[config.mk]
export PLATFORM = asap7
export DESIGN_NAME = stream_aligner
export DESIGN_NICKNAME = d
export VERILOG_FILES = /design/src/rtl/stream_aligner.sv
export SDC_FILE = /design/constraint.sdc
export NUM_CORES = 1
export LEC_CHECK = 0
export ABC_AREA = 1
export BUFFER_PORTS_ARGS = -buffer_cell BUFx3_ASAP7_75t_R
export CAP_MARGIN = 5
export CORE_MARGIN = 1
export CORE_UTILIZATION = 56
export CORNER = WC
export CTS_CLUSTER_SIZE = 12
export DETAILED_ROUTE_END_ITERATION = 7
export PLACE_DENSITY = 0.8
export SKIP_LAST_GASP = 1
export SLEW_MARGIN = 5
export SYNTH_ARGS = -nofsm -noshare
export SYNTH_HDL_FRONTEND = slang
export SYNTH_SLANG_ARGS = --single-unit
[constraint.sdc]
# times in ps, capacitances in fF
create_clock -name clk -period 400 [get_ports clk]
set_input_delay 120 -clock clk [delete_from_list [all_inputs] [get_ports clk]]
set_output_delay 120 -clock clk [all_outputs]
set_load 5 [all_outputs]
[src/rtl/stream_aligner.sv]
// ---------------------------------------------------------------------------
// stream_aligner
//   Realigns a packetized word stream by a per-packet bit offset. Output word
//   k of a packet is bits [ofs + k*DATA +: DATA] of the little-endian
//   concatenation of that packet's input words. A packet of N input words
//   always yields N output words; the last one carries out_last.
//
//   Build option: STREAM_ALIGNER_ZPAD_EN
//     defined   : final word = H >> ofs (upper ofs bits zero)
//     undefined : final word = H rotated right by ofs
//
// Ports
//   clk        clock
//   reset      synchronous active-high reset
//   cfg_ofs    bit offset, sampled when the first word of a packet is accepted
//   in_valid   input word valid
//   in_ready   input word accepted when in_valid && in_ready
//   in_data    input word
//   in_last    final input word of a packet
//   out_valid  output word valid
//   out_ready  consumer ready
//   out_data   aligned output word
//   out_last   final output word of a packet
// ---------------------------------------------------------------------------

// Barrel shifter by index. Rotation is taken from a doubled copy of the
// input; the result is truncated to OUT_W bits.
module sa_shifter #(
  parameter int WIDTH    = 16,
  parameter int SHAMT    = 3,
  parameter int OUT_W    = WIDTH,
  parameter bit ROTATE   = 1'b0,
  parameter bit TO_RIGHT = 1'b1
) (
  input  logic [WIDTH-1:0] i_data,
  input  logic [SHAMT-1:0] i_shamt,
  output logic [OUT_W-1:0] o_data
);
  generate
    if (ROTATE && TO_RIGHT) begin : g_ror
      assign o_data = OUT_W'({i_data, i_data} >> i_shamt);
    end else if (ROTATE) begin : g_rol
      assign o_data = OUT_W'(({i_data, i_data} << i_shamt) >> WIDTH);
    end else if (TO_RIGHT) begin : g_shr
      assign o_data = OUT_W'(i_data >> i_shamt);
    end else begin : g_shl
      assign o_data = OUT_W'(i_data << i_shamt);
    end
  endgenerate
endmodule

module stream_aligner #(
  parameter int DATA = 32,
  parameter int OFS  = $clog2(DATA)
) (
  input  logic            clk,
  input  logic            reset,
  input  logic [OFS-1:0]  cfg_ofs,
  input  logic            in_valid,
  output logic            in_ready,
  input  logic [DATA-1:0] in_data,
  input  logic            in_last,
  output logic            out_valid,
  input  logic            out_ready,
  output logic [DATA-1:0] out_data,
  output logic            out_last
);

  localparam bit ENABLE  = 1'b1;
  localparam bit DISABLE = 1'b0;

  typedef enum logic [1:0] {
    S_IDLE  = 2'd0,
    S_HOLD  = 2'd1,
    S_FLUSH = 2'd2
  } state_t;

  state_t          r_state;
  logic [DATA-1:0] r_hold;
  logic [OFS-1:0]  r_ofs;
  logic            r_out_valid;
  logic [DATA-1:0] r_out_data;
  logic            r_out_last;

  logic            w_slot_free;
  logic            w_accept;
  logic [DATA-1:0] w_mid_word;
  logic [DATA-1:0] w_flush_word;

  assign w_slot_free = !r_out_valid || out_ready;

  // IDLE only captures into H, so it never depends on the output slot.
  always_comb begin
    in_ready = 1'b0;
    case (r_state)
      S_IDLE:  in_ready = 1'b1;
      S_HOLD:  in_ready = w_slot_free;
      default: in_ready = 1'b0;
    endcase
  end

  assign w_accept = in_valid && in_ready;

  // Window over the new word and the held word: {in_data, H} >> ofs.
  sa_shifter #(
    .WIDTH    (2*DATA),
    .SHAMT    (OFS),
    .OUT_W    (DATA),
    .ROTATE   (DISABLE),
    .TO_RIGHT (ENABLE)
  ) u_shift_mid (
    .i_data   ({in_data, r_hold}),
    .i_shamt  (r_ofs),
    .o_data   (w_mid_word)
  );

`ifdef STREAM_ALIGNER_ZPAD_EN
  assign w_flush_word = r_hold >> r_ofs;
`else
  sa_shifter #(
    .WIDTH    (DATA),
    .SHAMT    (OFS),
    .OUT_W    (DATA),
    .ROTATE   (ENABLE),
    .TO_RIGHT (ENABLE)
  ) u_shift_flush (
    .i_data   (r_hold),
    .i_shamt  (r_ofs),
    .o_data   (w_flush_word)
  );
`endif

  always_ff @(posedge clk) begin
    if (reset) begin
      r_state     <= S_IDLE;
      r_hold      <= '0;
      r_ofs       <= '0;
      r_out_valid <= 1'b0;
      r_out_data  <= '0;
      r_out_last  <= 1'b0;
    end else begin
      // Drain first; a reload below in the same cycle overrides it.
      if (r_out_valid && out_ready) begin
        r_out_valid <= 1'b0;
      end

      case (r_state)
        S_IDLE: begin
          if (w_accept) begin
            r_hold  <= in_data;
            r_ofs   <= cfg_ofs;
            r_state <= in_last ? S_FLUSH : S_HOLD;
          end
        end

        S_HOLD: begin
          if (w_accept) begin
            r_out_data  <= w_mid_word;
            r_out_valid <= 1'b1;
            r_out_last  <= 1'b0;
            r_hold      <= in_data;
            r_state     <= in_last ? S_FLUSH : S_HOLD;
          end
        end

        S_FLUSH: begin
          if (w_slot_free) begin
            r_out_data  <= w_flush_word;
            r_out_valid <= 1'b1;
            r_out_last  <= 1'b1;
            r_state     <= S_IDLE;
          end
        end

        default: r_state <= S_IDLE;
      endcase
    end
  end

  assign out_valid = r_out_valid;
  assign out_data  = r_out_data;
  assign out_last  = r_out_last;

endmodule

==> impl.org, run 1 <==
** Outcome
- The flow ran to the end, but the final reports show violations.
- The checks that failed: setup timing.

** Min path
- Counting instances, the worst hold path has a depth of 3.
- HP Class :: in -> reg

** Timing
- Worst hold margin :: 52.5 ps
- At the pin with the least slew margin, the transition time is 239 ps.
- Final hold vios :: 0
- Across all setup checks in the final design, the least slack found is -74.1 ps.
- Unrepaired setup endpoints after global routing :: yes
- Setup violations remaining at the end of the flow were counted as 34.
- Derived from the worst setup path, the maximum achievable clock frequency is 2.11 GHz.
- Portion of the clock cycle consumed by the worst path in the final layout :: 1.19
- Setup clock skew after layout :: 6.77 ps
- The final-report max-slew violation count is 0.
- Measured against its own limit, the worst slew margin works out to 0.254.
- Final critical-path required period :: 474 ps

** Setup path
- Startpoint types :: register
- Critical Path Sink Type :: register
- The startpoint identified for the worst register-to-register timing path is r_ofs[0]$_SDFFE_PP0P_.
- The setup path with the least slack is of type reg -> reg.
- Worst endpoint required time :: 473 ps
- Tracing the worst setup path back leads to its startpoint at r_ofs[0]$_SDFFE_PP0P_.
- Peak fanout along the critical path :: 19
- The worst register-to-register path has a depth of 10.
- The critical path ends at out_data[4]$_SDFFE_PP0P_.
- R2R Setup Slk :: -74 ps
- The worst register-to-register path ends at out_data[4]$_SDFFE_PP0P_.
- Arrival time of data at the critical path endpoint :: 547 ps

** Drt
- Average wire per cell in the routed design :: 2.27 microns
- Using the TritonRoute via totals, the vias-per-cell ratio works out to 7.63.
- For this block, the initial DRC count from the detailed router was 177.
- Residual DRC count :: 0
- After detailed routing, the total wire length is 2.78 mm.
- The detail route stage leaves a number of antenna-violating nets equal to 0.
- First-pass iteration count of the detailed router :: 4
- Total via count in the routed design :: 9315

** Floorplan
- Pin placement for this block handled 77 I/O pins.
- The floorplan has 53 rows.
- For this configuration, the core starts out at a cell density of 0.572.
- Die Outline Area :: 274 sq um
- Area of the placeable core :: 207 sq um
- Die Span Y :: 16.5 microns
- Chip width :: 16.5 microns

** Clocking
- For the worst-skew pair, the clock arrives at the later sink with an insertion delay of 97 ps.
- The clock passes through at most 2 buffers.
- The H-tree generated during clock tree synthesis spans 3 levels.
- Counting the buffers created by CTS gives 9.
- Clock sink count :: 73
- TritonCTS built the clock tree.
- After clock tree synthesis, the clock-pin slew on the worst setup and hold paths is 39 ps.
- The cell sitting at the root of the clock tree is a BUFx4_ASAP7_75t_R.
- CTS Hold Buffers Added :: 0

** Pwr
- Lkg Pwr :: 1650 nW
- The design draws 0.000709 W.
- IR drop worst, VDD :: 2.14 mV
- For this design the ratio of total power to cell area is 5340 mW/mm^2.

** Cells and area
- Compared with the post-synthesis result, the final layout area differs by 12.0%.
- Post-route cell area :: 133 sq um
- Antenna Cells :: 0
- The final layout contains 1152 nets.
- Excluding fillers, the count of instances in the completed layout stands at 1221.
- Post-route core utilization :: 0.641
- Fraction of final layout cells sized beyond drive strength 1 :: 0.315
- Fill cell total of the finished layout :: 1094

** Placement
- Standard cell area after detailed placement :: 129 sq um
- Number of placed instances, taps included :: 1198
- Detailed-placement wirelength estimate :: 2.28 mm
- At the end of routability-driven placement, the weighted congestion stood at 0.629.
- Number of I/O port buffers :: 76

** GRT
- Maximum number of pins on one net before global-route repair :: 41
- Global routing finished with a remaining overflow of 0.
- Global-route wire length before repair :: 4.42 mm
- The number of global-route vias before repair is 8411.
- Aggregate global-route resource usage :: 0.125

** Synthesis
- After synthesis, the share of flip-flops with an asynchronous set or reset is 0.
- The cell count after synthesis came out at 1010.
- Synthesized area per cell :: 0.117 sq um
- For this run, the register share of the synthesized area comes to 0.180.
- Net count of the mapped netlist :: 1052
- Counting distinct cell types in the post-synthesis netlist gives 32.
- Synthesis inferred 73 register bits.
- Main synth FF type :: DFFHQNx1_ASAP7_75t_R
- Mapped Area :: 118 sq um
- For this run, the number of Yosys warnings is 1.

** Flow run
- MaxCap Viol Count :: 0
[registers in the layout (all words and copies together), names as in the netlist]
signal / flops
out_data: 32
out_last: 1
out_valid: 1
r_hold: 32
r_ofs: 5
r_state: 2
[synth_stat cells (2+ instances only)]
library cell,count,share of area
OR3x1_ASAP7_75t_R,10,0.0074
BUFx5_ASAP7_75t_R,2,0.0020
OAI21x1_ASAP7_75t_R,170,0.17
AND2x2_ASAP7_75t_R,26,0.019
NAND2x1_ASAP7_75t_R,77,0.057
OA211x2_ASAP7_75t_R,6,0.0059
BUFx12f_ASAP7_75t_R,9,0.020
AOI21x1_ASAP7_75t_R,225,0.22
INVx1_ASAP7_75t_R,77,0.028
NOR3x1_ASAP7_75t_R,2,0.0027
BUFx6f_ASAP7_75t_R,11,0.014
DFFHQNx1_ASAP7_75t_R,73,0.18
OR2x2_ASAP7_75t_R,5,0.0037
OA21x2_ASAP7_75t_R,78,0.067
BUFx4f_ASAP7_75t_R,9,0.0089
NOR2x2_ASAP7_75t_R,3,0.0037
NOR2x1_ASAP7_75t_R,42,0.031
BUFx4_ASAP7_75t_R,6,0.0052
INVx4_ASAP7_75t_R,2,0.0015
INVx2_ASAP7_75t_R,3,0.0015
NAND3x1_ASAP7_75t_R,22,0.030
AND3x1_ASAP7_75t_R,9,0.0066
AO21x1_ASAP7_75t_R,70,0.052
BUFx3_ASAP7_75t_R,13,0.0096
NAND3x2_ASAP7_75t_R,7,0.017
AOI211x1_ASAP7_75t_R,2,0.0030
BUFx2_ASAP7_75t_R,46,0.028
[power breakdown]
part | leakage [nW] | total [W] | internal [W] | switching (W)
combinational | 1400 | 0.000371 | 0.000145 | 0.000224
clock | 38.0 | 0.000138 | 0.0000734 | 0.0000650
sequential | 207 | 0.000200 | 0.000190 | 0.00000983
total | 1650 | 0.000709 | 0.000408 | 0.000299
[how the worst min path moves through the flow]
stage | startpoint | end | slack [ps]
4_1_cts | in_last | r_state[0]$_SDFFE_PP0P_ | 49
6_report | in_last | r_state[0]$_SDFFE_PP0P_ | 52
3_5_place_dp | out_data[11]$_SDFFE_PP0P_ | out_data[11]$_SDFFE_PP0P_ | 99
3_3_place_gp | out_data[14]$_SDFFE_PP0P_ | out_data[14]$_SDFFE_PP0P_ | 98
5_1_grt | in_last | r_state[0]$_SDFFE_PP0P_ | 47
2_1_floorplan | out_data[10]$_SDFFE_PP0P_ | out_data[10]$_SDFFE_PP0P_ | 95
[critical path, cell delays in order, from the launching register on]
cell                  delay [ps]
DFFHQNx3_ASAP7_75t_R         130
BUFx6f_ASAP7_75t_R            54
BUFx6f_ASAP7_75t_R            47
NOR2x1_ASAP7_75t_R            20
AO21x1_ASAP7_75t_R            36
AOI21x1_ASAP7_75t_R           24
NAND2x1_ASAP7_75t_R           25
AOI21x1_ASAP7_75t_R           31
AOI21x1_ASAP7_75t_R           28
OAI21x1_ASAP7_75t_R           22
AOI21x1_ASAP7_75t_R           23
[layer usage]
metal	vias up	wire, microns	share of wire	global-route usage
M7	-	0	0	0
M2	5011	1040	0.37	0.299
M1	3659	-	-	-
M5	0	79	0.028	0.0325
M3	577	1370	0.49	0.247
M6	0	0	0	0
M4	68	286	0.10	0.0270
[cell families after synthesis]
logic type / share of synthesized area
buffers and inverters: 0.120
AO/OA/AOI/OAI: 0.517
AND/OR/NAND/NOR: 0.183
flip-flops: 0.180
[final cells by class]
type	count	area [sq um]	share of cell area
Clock inverter	2	0.175	0.00132
Timing Repair inverter	1	0.321	0.00242
Tap cell	106	3.09	0.0233
Timing Repair Buffer	184	18.4	0.139
Clock buffer	14	1.91	0.0144
Sequential cell	73	21.5	0.162
Multi-Input combinational cell	758	83.2	0.627
Inverter	83	4.10	0.0309
[stage by stage]
step | TNS, ps | setup slack [ps]
4_1_cts | -1883 | -66.9
3_3_place_gp | -1770 | -65.2
6_report | -2036 | -74.1
2_1_floorplan | -77.8 | -6.29
5_1_grt | -2459 | -83.4
3_5_place_dp | -1929 | -70.7
[cell usage in the layout, fill, tap and decap left out, types with 4 or more instances in the layout]
cell type / synthesis / layout
AND2x2_ASAP7_75t_R: 26 / 25
AND3x1_ASAP7_75t_R: 9 / 7
AO21x1_ASAP7_75t_R: 70 / 69
AOI21x1_ASAP7_75t_R: 225 / 225
BUFx2_ASAP7_75t_R: 46 / 39
BUFx3_ASAP7_75t_R: 13 / 102
BUFx4_ASAP7_75t_R: 6 / 9
BUFx6f_ASAP7_75t_R: 11 / 37
DFFHQNx1_ASAP7_75t_R: 73 / 66
DFFHQNx3_ASAP7_75t_R: 0 / 6
INVx1_ASAP7_75t_R: 77 / 73
NAND2x1_ASAP7_75t_R: 77 / 77
NAND3x1_ASAP7_75t_R: 22 / 21
NAND3x2_ASAP7_75t_R: 7 / 8
NOR2x1_ASAP7_75t_R: 42 / 41
NOR2x2_ASAP7_75t_R: 3 / 4
OA211x2_ASAP7_75t_R: 6 / 6
OA21x2_ASAP7_75t_R: 78 / 78
OAI21x1_ASAP7_75t_R: 170 / 170
OR2x2_ASAP7_75t_R: 5 / 5
OR3x1_ASAP7_75t_R: 10 / 10
[what timing repair did]
item,in CTS,in global routing
setup buffers,5,0
setup endpoints to repair,48,34
resized for setup,18,8
pin swaps,8,5
gates cloned,3,0
(Power assumes the default switching activity.)
==> inputs of run 2 (changes only) <==
--- a/config.mk
+++ b/config.mk
@@ -14,7 +14,6 @@
 export CTS_CLUSTER_SIZE = 12
 export DETAILED_ROUTE_END_ITERATION = 7
 export PLACE_DENSITY = 0.8
-export SKIP_LAST_GASP = 1
 export SLEW_MARGIN = 5
 export SYNTH_ARGS = -nofsm -noshare
 export SYNTH_HDL_FRONTEND = slang
==> run 2 against run 1 <==
The run still ends with setup timing unresolved. Cell area up 0.14%. Register-to-register slack worse by 5 ps. Combinational power about the same. Core utilization up 0.091 points. Sequential cell count unchanged. Count of clock-buffer cells in the layout unchanged. Sequential share of layout area about the same. Non-clock buffer count unchanged. Fmax down 1.0%.
==> impl.org, run 2 (synthesis results as in run 1) <==
** Clocking
- TritonCTS built the clock tree.
- Clock latency of the later-clocked register in the worst-skew pair :: 97 ps
- Counting every sink on the clock net gives 73.
- CTS Hold Buffers Added :: 0
- Buffers from clock root to sink, at most :: 2
- Clock-pin slew reported for the worst setup and hold paths after clock tree synthesis :: 39 ps
- The number of clock buffers added by TritonCTS is 9.
- Root cell of the clock tree :: BUFx4_ASAP7_75t_R
- CTS H-tree depth :: 3

** Drt
- Dividing the detail-routed via count by the number of cells gives 7.71.
- The count of nets left with antenna violations once routing finished came out at 0.
- DRT iter0 DRCs :: 174
- Residual DRC count :: 0
- Average wire per cell in the routed design :: 2.28 microns
- Detailed Route WL :: 2.78 mm
- Total via count in the routed design :: 9417
- First-pass iteration count of the detailed router :: 4

** Cells and area
- Antenna Cells :: 0
- In the final design database the tool counted 1152 nets.
- Leaving out fill and tap cells, the most frequent cell in the layout is AOI21x1_ASAP7_75t_R.
- Fraction of final layout cells sized beyond drive strength 1 :: 0.315
- The area growth from synthesis to layout is 12.1%.
- Leading cell types in the layout, fill and taps excluded :: 225 x AOI21x1_ASAP7_75t_R, 170 x OAI21x1_ASAP7_75t_R, 104 x BUFx3_ASAP7_75t_R

** Flow run
- MaxCap Viol Count :: 0

** Setup path
- Critical Path Sink Type :: register
- By startpoint and endpoint, the worst setup path is classified as reg -> reg.
- Of all nets on the critical path, the largest fanout is 24.
- R2R Setup Slk :: -79 ps
- Buffers and inverters on the worst path :: 1
- Arrival time of data at the critical path endpoint :: 570 ps
- Worst endpoint required time :: 491 ps
- Cell-by-cell listing of the critical path :: BUFx12f > NAND3x1 > AOI21x1 > OAI21x1 > AOI21x1 > OAI21x1 > AOI21x1 > OAI21x1 > AOI21x1
- The slowest stage of the critical path is the DFFHQNx3_ASAP7_75t_R cell.
- STA classifies the critical path startpoint as a register.
- CP most frequent cell :: AOI21x1_ASAP7_75t_R
- The largest single stage delay on the critical path is 133 ps.
- The cell family contributing the most delay on the critical path is compound AO/OA/AOI/OAI gates.

** Floorplan
- Area of the placeable core :: 207 sq um
- The initial utilization of the core area, before any placement, comes to 0.572.
- The die is 16.5 microns wide.
- In this run the core area contains 53 standard-cell rows.
- For this design the top-level I/O count stands at 77.
- The die covers 274 sq um.
- In this run the vertical extent of the chip is 16.5 microns.

** Placement
- During placement, the flow inserted port buffers numbering 76.
- Once detailed placement completed, the half-perimeter wirelength came to 2.28 mm.
- Routability congestion estimate from global placement :: 0.629

** Timing
- On the final layout, the worst clock skew is 6.85 ps.
- Measured against its own limit, the worst slew margin works out to 0.252.
- Endpoints failing setup :: 34
- Unrepaired setup endpoints after global routing :: yes
- F_max :: 2.09 GHz
- Max Transition Viols Final :: 0
- Final worst-path setup slack :: -78.9 ps
- Transition at the pin with the smallest max-transition slack :: 239 ps
- Portion of the clock cycle consumed by the worst path in the final layout :: 1.20
- Hold timing on the final database bottoms out at a slack of 52.6 ps.
- The number of endpoints with negative hold slack in the final report was 0.
- The routed design could run at a clock period as short as 479 ps.

** GRT
- Busiest layer in global routing :: M2
- Entering global routing, the biggest net connects 41 pins.
- In the global route stage, M3 resource usage came out at 0.247.
- For this run, global-route usage on M4 was measured as 0.0270.
- For this run, the total global-route usage over all layers was measured as 0.125.
- Via count of the first global-routing pass :: 8405
- After global routing the overflow that remains totals 0.
- Global-route wire length before repair :: 4.42 mm
- M2 Resource Use GR :: 0.299

** Outcome
- The run finished, with violations left.
- The final reports fail on setup timing.

** Pwr
- The analysis attributes to cell leakage a power of 1650 nW.
- IR drop worst, VDD :: 2.13 mV
- Total Power :: 0.000709 W
- Pwr per Cell Area :: 5340 mW/mm^2

** Min path
- The path class of the tightest hold or removal check is in -> reg.
run 2: cell types whose count changed in the layout (fill, tap and decap cells not counted):
cell / previous run / this run
BUFx2_ASAP7_75t_R: 39 / 37
AO21x2_ASAP7_75t_R: 1 / 0
BUFx12f_ASAP7_75t_R: 3 / 4
BUFx6f_ASAP7_75t_R: 37 / 36
NOR2x1_ASAP7_75t_R: 41 / 40
NOR2x2_ASAP7_75t_R: 4 / 5
BUFx3_ASAP7_75t_R: 102 / 104
AO21x1_ASAP7_75t_R: 69 / 70
run 2: report_power, final:
part / internal [W] / switching (W) / leakage (nW) / total (W)
Combinational: 0.000146 / 0.000224 / 1400 / 0.000372
Sequential: 0.000190 / 0.00000990 / 207 / 0.000200
Clock: 0.0000734 / 0.0000646 / 38.0 / 0.000138
run 2: worst paths after layout:
path | from | endpoint | cells past startpoint
max | r_state[0]$_SDFFE_PP0P_ | out_data[26]$_SDFFE_PP0P_ | 9
min | in_last | r_state[0]$_SDFFE_PP0P_ | 3
max reg2reg | r_state[0]$_SDFFE_PP0P_ | out_data[26]$_SDFFE_PP0P_ | 9
min reg2reg | out_data[2]$_SDFFE_PP0P_ | out_data[2]$_SDFFE_PP0P_ | 2
run 2: routing by layer:
layer | part of all wire | routed length, microns | up-vias
M7 | 0 | 0 | -
M6 | 0 | 0 | 0
M5 | 0.029 | 80 | 0
M4 | 0.10 | 277 | 71
M3 | 0.49 | 1370 | 595
M2 | 0.38 | 1050 | 5092
M1 | - | - | 3659
run 2: through the flow:
step	instance area (sq um)	setup WS [ps]	cells	setup TNS [ps]	utilization
floorplan	119	-6.29	1010	-77.8	-
global placement	129	-65.2	1198	-1770	0.622
detailed placement	129	-70.7	1198	-1929	0.622
CTS	133	-66.9	1222	-1871	0.640
global route	133	-83.4	1221	-2448	0.642
finish	133	-78.9	1221	-2107	0.642
run 2: worst register-to-register path: stages (launching register included):
cell                  delay (ps)
DFFHQNx3_ASAP7_75t_R         133
BUFx12f_ASAP7_75t_R           48
NAND3x1_ASAP7_75t_R           77
AOI21x1_ASAP7_75t_R           31
OAI21x1_ASAP7_75t_R           36
AOI21x1_ASAP7_75t_R           31
OAI21x1_ASAP7_75t_R           42
AOI21x1_ASAP7_75t_R           28
OAI21x1_ASAP7_75t_R           27
AOI21x1_ASAP7_75t_R           21
run 2: cell type report:
class | count | area (sq um)
fill | 1090 | 74.2
timing repair buffer | 184 | 18.5
multi-input combinational | 758 | 83.3
timing repair inverter | 1 | 0.321
clock buffer | 14 | 1.91
clock inverter | 2 | 0.175
sequential | 73 | 21.5
inverter | 83 | 4.10
tap | 106 | 3.09
run 2: what timing repair did:
item | CTS | global route
resized for setup | 21 | 8
endpoints found under the setup margin | 48 | 34
setup buffers | 5 | 0
pin swaps | 9 | 2
cloned | 3 | 0
==> inputs of run 3 (changes only) <==
--- a/config.mk
+++ b/config.mk
@@ -9,12 +9,14 @@
 export BUFFER_PORTS_ARGS = -buffer_cell BUFx3_ASAP7_75t_R
 export CAP_MARGIN = 5
 export CORE_MARGIN = 1
-export CORE_UTILIZATION = 56
+export CORE_UTILIZATION = 57
 export CORNER = WC
+export CTS_BUF_LIST = BUFx16f_ASAP7_75t_R
 export CTS_CLUSTER_SIZE = 12
 export DETAILED_ROUTE_END_ITERATION = 7
 export PLACE_DENSITY = 0.8
-export SLEW_MARGIN = 5
 export SYNTH_ARGS = -nofsm -noshare
 export SYNTH_HDL_FRONTEND = slang
+export SYNTH_HIERARCHICAL = 1
+export SYNTH_MINIMUM_KEEP_SIZE = 0
 export SYNTH_SLANG_ARGS = --single-unit
==> run 3 against run 2 <==
Via count up 52%. Die area up 42%. Critical endpoint is now out_data[0]$_SDFFE_PP0P_. Clock power up 83%. Global-route usage up 1.9 points. Largest cell class unchanged. Non-clock buffer count up 98. Clock skew down 1.1 ps. Setup slack worse by 26 ps. The run still ends with setup timing unresolved.
==> impl.org, run 3 <==
** Drt
- First-pass iteration count of the detailed router :: 4
- Dividing the detail-routed via count by the number of cells gives 7.90.
- M3 WL :: 2.34 mm
- Summing over every cut layer, the via total after detailed routing is 14300.
- Detailed Route WL :: 4.47 mm
- Residual DRC count :: 0
- In this run, the number of DRC markers left after iteration 0 of detailed routing was 334.
- The routed design uses 548 microns of M4 wire.
- Average wire per cell in the routed design :: 2.46 microns
- After detailed routing, the wire length on M2 is 1.51 mm.
- Antenna violation net count after detailed routing :: 0

** Timing
- Endpoints failing setup :: 32
- After routing, the total negative slack on setup checks comes to -3087 ps.
- Max-slew headroom :: 0.279
- Portion of the clock cycle consumed by the worst path in the final layout :: 1.26
- Setup repair after global routing could not meet its margin everywhere.
- Final worst-path setup slack :: -105 ps
- Transition at the pin with the smallest max-transition slack :: 231 ps
- Max Transition Viols Final :: 0
- Final critical-path required period :: 505 ps
- Timing would allow up to 1.98 GHz.
- Across the routed clock network, the largest skew measured is 5.75 ps.
- The number of endpoints with negative hold slack in the final report was 0.

** Floorplan
- Initial Util :: 0.576
- The floorplan step set the die width to 19.7 microns.
- Number of cell rows :: 65
- The floorplan step defined a core boundary enclosing 310 sq um.
- Ports placed on the boundary :: 77
- In this run the vertical extent of the chip is 19.7 microns.
- The die covers 388 sq um.

** Cells and area
- Multi-input gate area :: 138 sq um
- Post-route core utilization :: 0.657
- With fillers left out, the area of the finished cells amounts to 204 sq um.
- After the last flow step, the layout net total stands at 1720.
- The layout has 1521 filler cells.
- The library cell used most frequently in the layout, excluding fill and tap cells, is OAI21x1_ASAP7_75t_R.
- Antenna Cells :: 0
- Footprint of the flip-flops and latches :: 21.3 sq um
- In the final layout, the share of cells above drive strength 1 is 0.296.
- Area growth, synth to finish :: 14.0%
- In the layout the commonest cells are 442 x OAI21x1_ASAP7_75t_R, 384 x AOI21x1_ASAP7_75t_R, 179 x NAND2x1_ASAP7_75t_R.

** Setup path
- Worst reg2reg startpoint :: r_ofs[0]$_SDFFE_PP0P_
- Endpoint of the worst-slack reg-to-reg timing path :: out_data[0]$_SDFFE_PP0P_
- Worst endpoint required time :: 439 ps
- Critical Path Sink Type :: register
- Arrival time of data at the critical path endpoint :: 544 ps
- Peak fanout along the critical path :: 13
- R2R cell count :: 14
- Critical path start-end classification :: reg -> reg
- For flop-to-flop paths, the worst setup slack is -105 ps.
- Startpoint types :: register

** GRT
- Entering global routing, the biggest net connects 36 pins.
- The first global-routing pass estimated 7.02 mm of wire.
- For this run, the total global-route usage over all layers was measured as 0.144.
- For this run the aggregate overflow at the end of global routing stands at 0.
- Via count of the first global-routing pass :: 13000

** Synthesis
- Of the total synthesized cell area, the portion taken by AND, OR, NAND and NOR gates is 0.225.
- Of the post-synthesis cell area, the dominant cell type holds 0.289.
- A synthesized cell averages 0.118 sq um.
- The synthesized design spends more area on one cell type than any other, namely OAI21x1_ASAP7_75t_R.
- Async S/R FF share, synth :: 0
- Post-synthesis sequential element count :: 73
- Synthesized instance count :: 1508
- Most area-consuming cells after synthesis :: OAI21x1_ASAP7_75t_R 29%, AOI21x1_ASAP7_75t_R 25%, DFFHQNx1_ASAP7_75t_R 12%
- In the post-synthesis netlist, the cell with the most instances is OAI21x1_ASAP7_75t_R.
- Of the total synthesized cell area, the portion taken by full adders, half adders and majority gates is 0.
- Compound-Gate Fraction of Synth Area :: 0.540
- The mapped netlist covers 179 sq um.
- Synth unique cells :: 24
- Of the total synthesized cell area, the portion taken by XOR and XNOR cells is 0.
- Net count of the mapped netlist :: 1550
- Synth warnings :: 34
- For this run, the register share of the synthesized area comes to 0.119.
- After synthesis, the largest family of logic cells by area is compound AO/OA/AOI/OAI gates.
- In the synthesized netlist, the cells that appear most often are 442 x OAI21x1_ASAP7_75t_R, 384 x AOI21x1_ASAP7_75t_R, 200 x NAND2x1_ASAP7_75t_R.
- In the synthesized netlist the dominant register cell turns out to be DFFHQNx1_ASAP7_75t_R.

** Flow run
- Max-cap violations in this run came to 0.

** Min path
- The tightest min-delay check is of the in -> reg type.
- In this run the most critical hold path is launched from cfg_ofs[4].
- The worst hold path passes through 3 cells.
- Hold EP :: r_ofs[4]$_SDFFE_PP0P_

** Placement
- Standard cell area after detailed placement :: 195 sq um
- Summed over all nets, the half-perimeter wirelength after detailed placement is 3.67 mm.
- In this run the tool buffered the top-level ports with 76 buffer cells.
- OpenSTA, run right after detailed placement, puts the worst setup slack at -114 ps.
- Routability congestion estimate from global placement :: 0.667

** Clocking
- CTS H-tree depth :: 3
- Clock tree from TritonCTS :: built
- Root cell of the clock tree :: BUFx16f_ASAP7_75t_R
- Clock-pin slew reported for the worst setup and hold paths after clock tree synthesis :: 18 ps
- Counting every sink on the clock net gives 73.
- The later pin in the worst-skew pair is clocked with a latency of 70 ps.
- Total CTS buffers :: 9
- Buffers from clock root to sink, at most :: 2

** Outcome
- Failing checks :: setup timing
- The run finished, with violations left.

** Pwr
- IR drop worst, VDD :: 2.96 mV
- Total Power :: 0.00105 W
- Power spread over the standard cell area amounts to 5160 mW/mm^2.
- In this run the static leakage power is 2620 nW.
[run 3: cell types whose count changed after synthesis, moves of 70 or more]
cell	change
AO21x1_ASAP7_75t_R	-70
OAI21x1_ASAP7_75t_R	+272
OA21x2_ASAP7_75t_R	-78
AOI21x1_ASAP7_75t_R	+159
NAND2x1_ASAP7_75t_R	+123
NAND2x2_ASAP7_75t_R	+83
[run 3: critical path, cell delays in order (launching register included)]
cell,delay (ps)
DFFHQNx1_ASAP7_75t_R,97
INVx5_ASAP7_75t_R,28
BUFx6f_ASAP7_75t_R,42
INVx13_ASAP7_75t_R,22
BUFx12f_ASAP7_75t_R,33
NAND2x1_ASAP7_75t_R,18
AOI21x1_ASAP7_75t_R,30
OAI21x1_ASAP7_75t_R,29
AOI21x1_ASAP7_75t_R,24
OAI21x1_ASAP7_75t_R,25
NAND2x2_ASAP7_75t_R,26
OAI21x1_ASAP7_75t_R,27
OAI21x1_ASAP7_75t_R,18
NAND2x1_ASAP7_75t_R,19
AOI21x1_ASAP7_75t_R,22
[run 3: repair_timing]
| action | in CTS | in global routing |
|---|---|---|
| gates resized for setup | 38 | 17 |
| pin swaps | 47 | 55 |
| gates cloned | 4 | 0 |
| hold buffers | 0 | 0 |
| setup buffers | 8 | 2 |
| setup endpoints to repair | 33 | 33 |
[run 3: where the power goes]
group	internal (W)	switching, W	leakage [nW]	total [W]
registers	0.000190	0.00000468	199	0.000195
clock network	0.000165	0.0000866	91.5	0.000252
logic	0.000208	0.000392	2330	0.000603
total	0.000564	0.000484	2620	0.00105
[run 3: routing by layer]
metal | part of all wire | GRT usage | vias to the layer above
M1 | - | - | 5450
M2 | 0.34 | 0.330 | 7854
M3 | 0.52 | 0.302 | 940
M4 | 0.12 | 0.0410 | 66
M5 | 0.014 | 0.0196 | 4
M6 | 0.00090 | 0 | 0
M7 | 0 | 0 | -
[run 3: logic make-up (layout without fill, tap and decap cells)]
family          after synthesis  count (layout)
buf+inv                     247             422
compound gates              827             827
simple gates                361             361
flops                        73              73
[run 3: metrics by stage]
step	cells	hold slack, ps
2_1_floorplan	1508	75.6
3_3_place_gp	1783	92.9
3_5_place_dp	1783	93.7
4_1_cts	1811	79.9
5_1_grt	1813	84.4
6_report	1813	83.7
[run 3: how the worst max path moves through the flow]
stage / from / end
floorplan: r_ofs[0]$_SDFFE_PP0P_ / out_data[25]$_SDFFE_PP0P_
CTS: r_ofs[0]$_SDFFE_PP0P_ / out_data[22]$_SDFFE_PP0P_
global placement: r_ofs[0]$_SDFFE_PP0P_ / out_data[12]$_SDFFE_PP0P_
detailed placement: r_ofs[0]$_SDFFE_PP0P_ / out_data[12]$_SDFFE_PP0P_
finish: r_ofs[0]$_SDFFE_PP0P_ / out_data[0]$_SDFFE_PP0P_
global route: r_ofs[0]$_SDFFE_PP0P_ / out_data[0]$_SDFFE_PP0P_
[run 3: layout make-up]
type | instances | share of cell area
clock buffers | 12 | 0.0189
repair inverters | 4 | 0.00279
multi-input cells | 1188 | 0.677
clock inverters | 4 | 0.00301
inverters | 120 | 0.0307
flip-flops and latches | 73 | 0.105
well taps | 130 | 0.0186
repair buffers | 282 | 0.144
